File: config.mk
export PLATFORM = ihp-sg13g2
export DESIGN_NAME = wb_stage
export DESIGN_NICKNAME = d
export VERILOG_FILES = /design/src/rtl/riscv_pkg.sv /design/src/rtl/wb_result_fifo.sv /design/src/rtl/wb_stage.sv
export SDC_FILE = /design/constraint.sdc
export NUM_CORES = 1
export LEC_CHECK = 0
export BUFFER_PORTS_ARGS = -buffer_cell sg13g2_buf_2
export CORE_AREA = 24 24 204 207
export CTS_CLUSTER_SIZE = 5
export DETAILED_ROUTE_END_ITERATION = 12
export DIE_AREA = 0 0 228 231
export GPL_TIMING_DRIVEN = 0
export PLACE_DENSITY_LB_ADDON = 0.15
export SKIP_CTS_REPAIR_TIMING = 1
export SKIP_LAST_GASP = 1
export SLEW_MARGIN = 30
export SYNTH_ARGS = -nofsm -noshare
export SYNTH_HDL_FRONTEND = slang
export SYNTH_SLANG_ARGS = --single-unit
export TNS_END_PERCENT = 100
File: constraint.sdc
create_clock -name clk -period 1.96 [get_ports clk]
set_input_delay 0.392 -clock clk [delete_from_list [all_inputs] [get_ports clk]]
set_output_delay 0.392 -clock clk [all_outputs]
set_load 0.03 [all_outputs]
File: src/rtl/riscv_pkg.sv
// Shared RISC-V pipeline constants: opcodes, write-back select codes, load func3 codes.
package riscv_pkg;

    localparam logic [6:0] OP_LOAD   = 7'b0000011;
    localparam logic [6:0] OP_STORE  = 7'b0100011;
    localparam logic [6:0] OP_OP_IMM = 7'b0010011;
    localparam logic [6:0] OP_OP     = 7'b0110011;
    localparam logic [6:0] OP_LUI    = 7'b0110111;
    localparam logic [6:0] OP_AUIPC  = 7'b0010111;
    localparam logic [6:0] OP_JAL    = 7'b1101111;
    localparam logic [6:0] OP_JALR   = 7'b1100111;
    localparam logic [6:0] OP_BRANCH = 7'b1100011;

    typedef enum logic [1:0] {
        WB_SEL_ALU  = 2'b00,
        WB_SEL_LOAD = 2'b01,
        WB_SEL_PC4  = 2'b10,
        WB_SEL_NONE = 2'b11
    } wb_sel_e;

    localparam logic [2:0] F3_LB  = 3'b000;
    localparam logic [2:0] F3_LH  = 3'b001;
    localparam logic [2:0] F3_LW  = 3'b010;
    localparam logic [2:0] F3_LBU = 3'b100;
    localparam logic [2:0] F3_LHU = 3'b101;

endpackage

File: src/rtl/wb_result_fifo.sv
// Synchronous FIFO with occupancy count; holds long-latency results awaiting a write slot.
// The caller never pushes when count == DEPTH nor pops when count == 0.
module wb_result_fifo #(
    parameter int unsigned DEPTH = 2,
    parameter int unsigned WIDTH = 37,
    localparam int unsigned CW = $clog2(DEPTH + 1)
) (
    input  logic             clk,
    input  logic             rst_n,
    input  logic             push,
    input  logic [WIDTH-1:0] wdata,
    input  logic             pop,
    output logic [WIDTH-1:0] rdata,
    output logic [CW-1:0]    count
);

    localparam int unsigned PW = (DEPTH > 1) ? $clog2(DEPTH) : 1;

    logic [WIDTH-1:0] mem_q [DEPTH];
    logic [PW-1:0]    wr_ptr_q, wr_ptr_d;
    logic [PW-1:0]    rd_ptr_q, rd_ptr_d;
    logic [CW-1:0]    count_q, count_d;

    // Pointer advance with wrap at DEPTH (handles non-power-of-two depths).
    function automatic logic [PW-1:0] ptr_next(input logic [PW-1:0] p);
        return (p == PW'(DEPTH - 1)) ? '0 : p + PW'(1);
    endfunction

    // Next pointers and occupancy.
    always_comb begin
        wr_ptr_d = wr_ptr_q;
        rd_ptr_d = rd_ptr_q;
        count_d  = count_q;
        if (push) wr_ptr_d = ptr_next(wr_ptr_q);
        if (pop)  rd_ptr_d = ptr_next(rd_ptr_q);
        case ({push, pop})
            2'b10:   count_d = count_q + CW'(1);
            2'b01:   count_d = count_q - CW'(1);
            default: count_d = count_q;
        endcase
    end

    // Pointer and count registers.
    always_ff @(posedge clk or negedge rst_n) begin
        if (!rst_n) begin
            wr_ptr_q <= '0;
            rd_ptr_q <= '0;
            count_q  <= '0;
        end else begin
            wr_ptr_q <= wr_ptr_d;
            rd_ptr_q <= rd_ptr_d;
            count_q  <= count_d;
        end
    end

    // Storage array; contents are meaningless while count is zero, so no reset.
    always_ff @(posedge clk) begin
        if (push) mem_q[wr_ptr_q] <= wdata;
    end

    assign rdata = mem_q[rd_ptr_q];
    assign count = count_q;

endmodule

File: src/rtl/wb_stage.sv
// Write-back stage: result select, load extension and arbitration of the single
// register-file write port between the pipeline and the long-latency result FIFO.
module wb_stage
    import riscv_pkg::*;
#(
    parameter int unsigned XLEN     = 32,
    parameter int unsigned MC_DEPTH = 2
) (
    input  logic            clk,
    input  logic            rst_n,
    input  logic            wb_valid,
    input  logic            wb_regwrite,
    input  logic [4:0]      wb_rd,
    input  logic [1:0]      wb_sel,
    input  logic [2:0]      wb_func3,
    input  logic [1:0]      wb_addr_lo,
    input  logic [XLEN-1:0] alu_result,
    input  logic [XLEN-1:0] mem_rdata,
    input  logic [XLEN-1:0] pc,
    input  logic            mc_valid,
    output logic            mc_ready,
    input  logic [4:0]      mc_rd,
    input  logic [XLEN-1:0] mc_result,
    output logic            stall_req,
    output logic            RegWrite,
    output logic [4:0]      write_register,
    output logic [XLEN-1:0] write_data
);

    localparam int unsigned CW = $clog2(MC_DEPTH + 1);
    localparam int unsigned FW = XLEN + 5;

    logic [7:0]      byte_lane_c;
    logic [15:0]     half_lane_c;
    logic [XLEN-1:0] load_data_c;
    logic [XLEN-1:0] pipe_data_c;
    logic            pw_c;
    logic            full_c;
    logic            fifo_push_c;
    logic            fifo_pop_c;
    logic [FW-1:0]   fifo_head;
    logic [CW-1:0]   fifo_count;

    logic            regwrite_q, regwrite_d;
    logic [4:0]      wreg_q, wreg_d;
    logic [XLEN-1:0] wdata_q, wdata_d;

    // Load lane extraction and sign/zero extension.
    always_comb begin
        case (wb_addr_lo)
            2'd1:    byte_lane_c = mem_rdata[15:8];
            2'd2:    byte_lane_c = mem_rdata[23:16];
            2'd3:    byte_lane_c = mem_rdata[31:24];
            default: byte_lane_c = mem_rdata[7:0];
        endcase
        half_lane_c = wb_addr_lo[1] ? mem_rdata[31:16] : mem_rdata[15:0];
        case (wb_func3)
            F3_LB:   load_data_c = {{(XLEN - 8){byte_lane_c[7]}}, byte_lane_c};
            F3_LH:   load_data_c = {{(XLEN - 16){half_lane_c[15]}}, half_lane_c};
            F3_LBU:  load_data_c = {{(XLEN - 8){1'b0}}, byte_lane_c};
            F3_LHU:  load_data_c = {{(XLEN - 16){1'b0}}, half_lane_c};
            default: load_data_c = mem_rdata;
        endcase
    end

    // Pipeline result mux and write request.
    always_comb begin
        case (wb_sel_e'(wb_sel))
            WB_SEL_LOAD: pipe_data_c = load_data_c;
            WB_SEL_PC4:  pipe_data_c = pc + XLEN'(4);
            default:     pipe_data_c = alu_result;
        endcase
        pw_c = wb_valid & wb_regwrite & (wb_rd != 5'd0) & (wb_sel_e'(wb_sel) != WB_SEL_NONE);
    end

    // Flow control depends on occupancy only; rd == 0 results are dropped on entry.
    assign full_c      = (fifo_count == CW'(MC_DEPTH));
    assign mc_ready    = ~full_c;
    assign stall_req   = full_c;
    assign fifo_push_c = mc_valid & mc_ready & (mc_rd != 5'd0);

    wb_result_fifo #(
        .DEPTH (MC_DEPTH),
        .WIDTH (FW)
    ) u_fifo (
        .clk   (clk),
        .rst_n (rst_n),
        .push  (fifo_push_c),
        .wdata ({mc_rd, mc_result}),
        .pop   (fifo_pop_c),
        .rdata (fifo_head),
        .count (fifo_count)
    );

    // Write-port arbitration: full FIFO first, then pipeline, then FIFO drain.
    always_comb begin
        regwrite_d = 1'b0;
        wreg_d     = wreg_q;
        wdata_d    = wdata_q;
        fifo_pop_c = 1'b0;
        if (full_c) begin
            regwrite_d = 1'b1;
            wreg_d     = fifo_head[XLEN +: 5];
            wdata_d    = fifo_head[XLEN-1:0];
            fifo_pop_c = 1'b1;
        end else if (pw_c) begin
            regwrite_d = 1'b1;
            wreg_d     = wb_rd;
            wdata_d    = pipe_data_c;
        end else if (fifo_count != '0) begin
            regwrite_d = 1'b1;
            wreg_d     = fifo_head[XLEN +: 5];
            wdata_d    = fifo_head[XLEN-1:0];
            fifo_pop_c = 1'b1;
        end
    end

    // Registered write port.
    always_ff @(posedge clk or negedge rst_n) begin
        if (!rst_n) begin
            regwrite_q <= 1'b0;
            wreg_q     <= '0;
            wdata_q    <= '0;
        end else begin
            regwrite_q <= regwrite_d;
            wreg_q     <= wreg_d;
            wdata_q    <= wdata_d;
        end
    end

    assign RegWrite       = regwrite_q;
    assign write_register = wreg_q;
    assign write_data     = wdata_q;

endmodule

## Yosys cells after proc, flatten, opt, wreduce, memory -nomap -nowiden

Memories as Yosys holds them, arrays and structs flattened.
Index checks and enable logic that the tools add are counted.

- Input port bits: 150
- Bits in writable memories: 74
- Output and inout port bits: 40
- Memories kept: 1
- Flip-flop bits (word level): 42

- Add/subtract/negate cells: 5
- Eq/ne operators: 12
- Mux-type cells: 20
- Bitwise logic cells: 6
- Reductions and logical operators: 6

Memories:

| memory | words | width | rd ports | clocked after memory_dff | wr ports | line | RTL |
|---|---|---|---|---|---|---|---|
| u_fifo.mem_q | 2 | 37 | 1 | 0 | 1 | wb_result_fifo.sv:19 | `logic [WIDTH-1:0] mem_q [DEPTH];` |

Operators with widths:

| cell | number |
|---|---|
| 32-bit case mux with 4 select lines | 1 |
| 32-bit 2-to-1 mux | 3 |
| 32-bit case mux with 2 select lines | 1 |
| 32-bit by 3-bit adder with 32-bit output, second input constant | 1 |
| 8-bit case mux with 3 select lines | 1 |
| 16-bit 2-to-1 mux | 1 |
| 5-bit 2-to-1 mux | 3 |
| 2-bit equality test, second input constant | 5 |
| 5-bit nonzero test | 2 |
| 1-bit 2-to-1 mux | 9 |
| 2-bit by 1-bit equality test with 1-bit output, second input constant | 3 |
| 3-bit equality test, second input constant | 2 |
| 1-bit AND | 5 |
| 2-bit case mux with 2 select lines | 1 |
| 2-bit nonzero test | 2 |
| 3-bit by 1-bit equality test with 1-bit output, second input constant | 1 |
| 3-bit zero test | 1 |
| 3-bit nonzero test | 1 |
| 1-bit adder, second input constant | 2 |
| 2-bit by 1-bit adder with 2-bit output, second input constant | 1 |
| 2-bit inequality test, second input constant | 1 |
| 2-bit by 1-bit subtractor with 2-bit output, second input constant | 1 |
| 1-bit inverter | 1 |

## Depth between registers and ports, before layout

- Depth after elaboration: 7
- Mapped depth: 10
- Mapped depth without buffers: 6

## Modules after synthesis

A second synthesis with hierarchy kept.

- Cells, all modules: 716
- Area, all modules: 12783.2 µm²

By module, submodules not included:

| module | cells an instance | times used | seq. area each (µm²) | area each (µm²) |
|---|---|---|---|---|
| wb_stage | 504 | 1 | 1861.6 | 6496.3 |
| wb_result_fifo | 212 | 1 | 3821.1 | 6286.9 |

## Worst setup path after synthesis

Ideal clock, no wire load.

- Path kind: input port to flip-flop
- Start: input port pc[5]
- End: register wdata_q[13] (netlist: write_data[13])
- Path buffers: 1
- Data required time: 1.822 ns
- Setup time: 0.138 ns
- Arrival: 1.279 ns
- Path slack: 0.543 ns
- Stages on the path: 7
- Cells stage by stage: nand4_1 buf_4 nor3_1 nand4_1 xor2_1 a21o_1 a221oi_1

- Longest elaborated chain between the ends: 4

Ends and longest elaborated chain:

| what | line | RTL |
|---|---|---|
| start: declaration | wb_stage.sv:19 | `input logic [XLEN-1:0] pc,` |
| 32-bit by 3-bit adder with 32-bit output | wb_stage.sv:70 | `WB_SEL_PC4: pipe_data_c = pc + XLEN'(4);` |
| 32-bit case mux with 2 select lines | wb_stage.sv:68 | `case (wb_sel_e'(wb_sel))` |
| 32-bit 2-to-1 mux | wb_stage.sv:106 | `end else if (pw_c) begin` |
| 32-bit 2-to-1 mux | wb_stage.sv:101 | `if (full_c) begin` |
| end signal: assignment | wb_stage.sv:127 | `wdata_q <= wdata_d;` |
| end: declaration | wb_stage.sv:46 | `logic [XLEN-1:0] wdata_q, wdata_d;` |

Every way passes these cells.
A chain may end at the register's enable or synchronous reset.

## Worst setup path in the final report

- Start: input port wb_rd[1]
- End: register wdata_q[30] (netlist: write_data[30])

- Longest elaborated chain between the ends: 5

Ends and longest elaborated chain:

| what | line | RTL |
|---|---|---|
| start: declaration | wb_stage.sv:13 | `input logic [4:0] wb_rd,` |
| 5-bit nonzero test * | wb_stage.sv:73 | `pw_c = wb_valid & wb_regwrite & (wb_rd != 5'd0) & (wb_sel_e'(wb_sel) != WB_SEL_NONE);` |
| 1-bit AND * (2 in a row) | wb_stage.sv:73 |  |
| 32-bit 2-to-1 mux | wb_stage.sv:106 |  |
| 32-bit 2-to-1 mux | wb_stage.sv:101 |  |

Mark *: on every way between the ends. The rest lies on a longest branch, timed or not.

==> results.py <==
metrics = {
    "detailed_routing": {
        "vias": 6895,
        "wl_per_cell_um": 35.8,
        "vias_per_cell": 6.19,
        "routed_wl_um": 39800,
        "drcViolationCount": 0,
        "final_antenna_net_count": 0,
        "drtPass1Iterations": 5,
        "drt_iter0_drc": 489,
    },
    "timing": {
        "slew_violations": 0,
        "hold_violations": 0,
        "max_slew_margin": 0.853,
        "holdWs_ns": 0.215,
        "tightest_slew_ns": 0.370,
        "period_share": 0.919,
        "fmax_mhz": 555,
        "finalCriticalPeriod_ns": 1.80,
        "fanout_violations": 1,
        "rsz0062_at_grt": "false",
        "fin_worst_skew_ns": 0.0188,
        "setup_violations": 0,
    },
    "final_layout": {
        "num_antenna_cells": 0,
        "nets": 1253,
        "layout-drive-gt1-share": 0.243,
        "syn_to_final_growth_pct": 32.8,
        "final_cell_area_um2": 17000,
        "nFillCells": 1839,
    },
    "logic_synthesis": {
        "syn_area_um2": 12800,
        "synth_mux_area_frac": 0.162,
        "synth_area_per_cell_um2": 17.4,
        "synth-xor-area-share": 0.0295,
        "synth_top_area_cell": "dfrbpq_1",
        "syn_inst": 737,
        "seq_area_frac_synth": 0.444,
        "ys_ff_latch": 116,
        "ys_top_cells_by_area": "dfrbpq_1 (44%), mux2_1 (16%), a21oi_1 (4.5%), a221oi_1 (4.2%), o21ai_1 (3.2%)",
        "synth_compound_area_frac": 0.157,
        "synth_comb_area_leader": "multiplexers",
        "synthSimpleGateAreaFrac": 0.143,
        "yosysUniqueCellTypes": 33,
        "yosysWarnings": 1,
        "netlist.area_leader.share": 0.444,
    },
    "clock_network": {
        "cts.sinks": 116,
        "clk_pin_slew_ns": 0.02,
        "worstSkewPairLatency_ns": 0.38,
        "cts_max_level": 5,
        "root_buffer": "buf_8",
        "tritoncts": "done",
        "cts-buffers-inserted": 49,
        "cts_buffer_depth": 3,
    },
    "critical_path": {
        "reg2reg_to": "write_data[30]",
        "cp.required_ns": 2.19,
        "startpoint": "wb_rd[1]",
        "r2r_cells": 10,
        "path_class": "in -> reg",
        "crit_arrival_ns": 2.03,
        "timing.rr.start": "u_fifo.count[0]",
        "ff2ff_setup_slack_ns": 0.20,
        "startpoint_type": "input port",
        "cp-end-kind": "flop",
        "critPathMaxFanout": 8,
    },
    "power": {
        "p_clk_frac": 0.277,
        "power_switching_mw": 3.26,
        "vdd_drop_max_uv": 20600,
        "p_int_mw": 9.03,
        "comb_power_share": 0.294,
        "leakage_nw": 1040,
        "power_density_nw_per_um2": 722,
        "power_frac_seq": 0.428,
        "swShare": 0.265,
    },
    "place": {
        "place_congestion": 0.596,
        "hpwl_um": 33000,
        "io_buffers": 187,
        "placed_area_um2": 15400,
    },
    "global_routing": {
        "grt_pass1_wl_um": 56300,
        "grt_pass1_vias": 7200,
        "grt_start_max_net_pins": 17,
        "antenna_found_initial": 0,
        "track_usage": 0.0983,
        "grt_overflow_total": 0,
    },
    "floorplanning": {
        "die_x_um": 228,
        "pin_count": 190,
        "dieArea_um2": 52700,
        "taps": 0,
        "die_height_um": 231,
        "core_area_um2": 32000,
        "start_util": 0.401,
        "rows": 47,
    },
    "worst_hold_path": {
        "hp-class": "in -> reg",
        "whs_path_depth": 2,
        "worstHoldStart": "mc_result[0]",
        "min_delay_worst_endpoint": "u_fifo.mem_q[0][0]",
    },
    "status": {
        "status": "complete, but fails checks",
        "violations": "fanout limit",
    },
    "run": {
        "maxCapViolCount": 0,
    },
}
==> layer usage <==
| metal | track usage | vias to the layer above | routed length [um] |
|---|---|---|---|
| Metal5 | 0 | - | 14 |
| Metal4 | 0.00254 | 4 | 1750 |
| Metal3 | 0.168 | 217 | 18900 |
| Metal2 | 0.228 | 3225 | 19100 |
| Metal1 | - | 3449 | - |
==> worst max-delay path by stage <==
stage                                endpoint  slack, ns  cells after the start
final                          write_data[30]       0.16                     11
after detailed placement       write_data[26]      -0.22                     11
after floorplan                write_data[13]       0.54                      7
after global routing           write_data[14]      0.009                     11
after CTS                 u_fifo.mem_q[1][20]       0.08                     11
after global placement         write_data[12]       0.07                      8
==> metrics by stage <==
| stage | TNS, ns | worst slack, ns | cells | power, mW | utilization |
|---|---|---|---|---|---|
| after floorplan | 0 | 0.543 | 810 | 7.56 | - |
| after global placement | 0 | 0.0723 | 997 | 8.72 | 0.470 |
| after detailed placement | -7.23 | -0.222 | 1052 | 8.90 | 0.483 |
| after CTS | 0 | 0.0797 | 1113 | 12.3 | 0.532 |
| after global routing | 0 | 0.00920 | 1113 | 12.8 | 0.532 |
| final | 0 | 0.158 | 1113 | 12.3 | 0.532 |
==> placed cells by master (no fill, tap or decap), types with 7 or more instances in the layout <==
master and count:
buf_16 17, buf_1 91, a22oi_1 30, mux2_1 113, nand4_1 17, buf_8 39, a21oi_1 64, a21o_1 9
nor3_1 29, buf_4 8, dfrbpq_1 116, nor2b_1 16, tiehi 74, buf_2 201, and2_1 13, nand3_1 19
nand2_1 45, nor2_1 19, nand2b_1 15, xor2_1 18, and3_1 7, xnor2_1 8, a221oi_1 37, inv_1 38
o21ai_1 45
==> area by class of cell <==
cell class,instances,area (um2),area share
plain buffers,65,688,0.0404
repair buffers,242,2100,0.123
multi-input cells,529,6290,0.370
inverters,26,142,0.00832
clock buffers,49,1500,0.0884
clock inverters,12,65.3,0.00384
flip-flops and latches,116,5680,0.334
tie cells,74,537,0.0316
==> critical path: stages <==
cell      delay [ns]
buf_2           0.07
nor4_1          0.21
a221oi_1        0.12
buf_1           0.17
nand2_1         0.15
buf_8           0.11
buf_1           0.23
buf_8           0.14
buf_1           0.21
nor3_1          0.13
a21oi_1         0.09
==> Yosys cell counts (all sizes together) <==
library cell	count
dfrbpq	116
mux2	114
a21oi	67
buf	65
nand2	45
o21ai	45
a221oi	37
a22oi	30
nor3	29
inv	26
nand3	19
nor2	19
xor2	18
nand4	17
nor2b	16
nand2b	15
and2	13
a21o	9
xnor2	8
and3	7
nor4	6
or2	6
or3	5
and4	3
nand3b	1
tiehi	1
==> power by group through the flow <==
stage	combinational [mW]	sequential (mW)	clock (mW)
after global routing	3.89	5.36	3.56
after floorplan	2.05	5.51	0
after detailed placement	3.61	5.30	0
after global placement	3.46	5.26	0
after CTS	3.63	5.27	3.44
final	3.62	5.26	3.41
==> kinds of logic after synthesis <==
group                  after synthesis
multiplexers                       114
AO/OA/AOI/OAI                      188
XOR/XNOR                            26
flip-flops                         116
other                                1
buffers and inverters               91
AND/OR/NAND/NOR                    201
==> state kept, by name (all words and copies together) (netlist names) <==
signal	flops
RegWrite	1
u_fifo.count	2
u_fifo.mem_q	74
u_fifo.rd_ptr_q	1
u_fifo.wr_ptr_q	1
write_data	32
write_register	5
(Power assumes the default switching activity.)
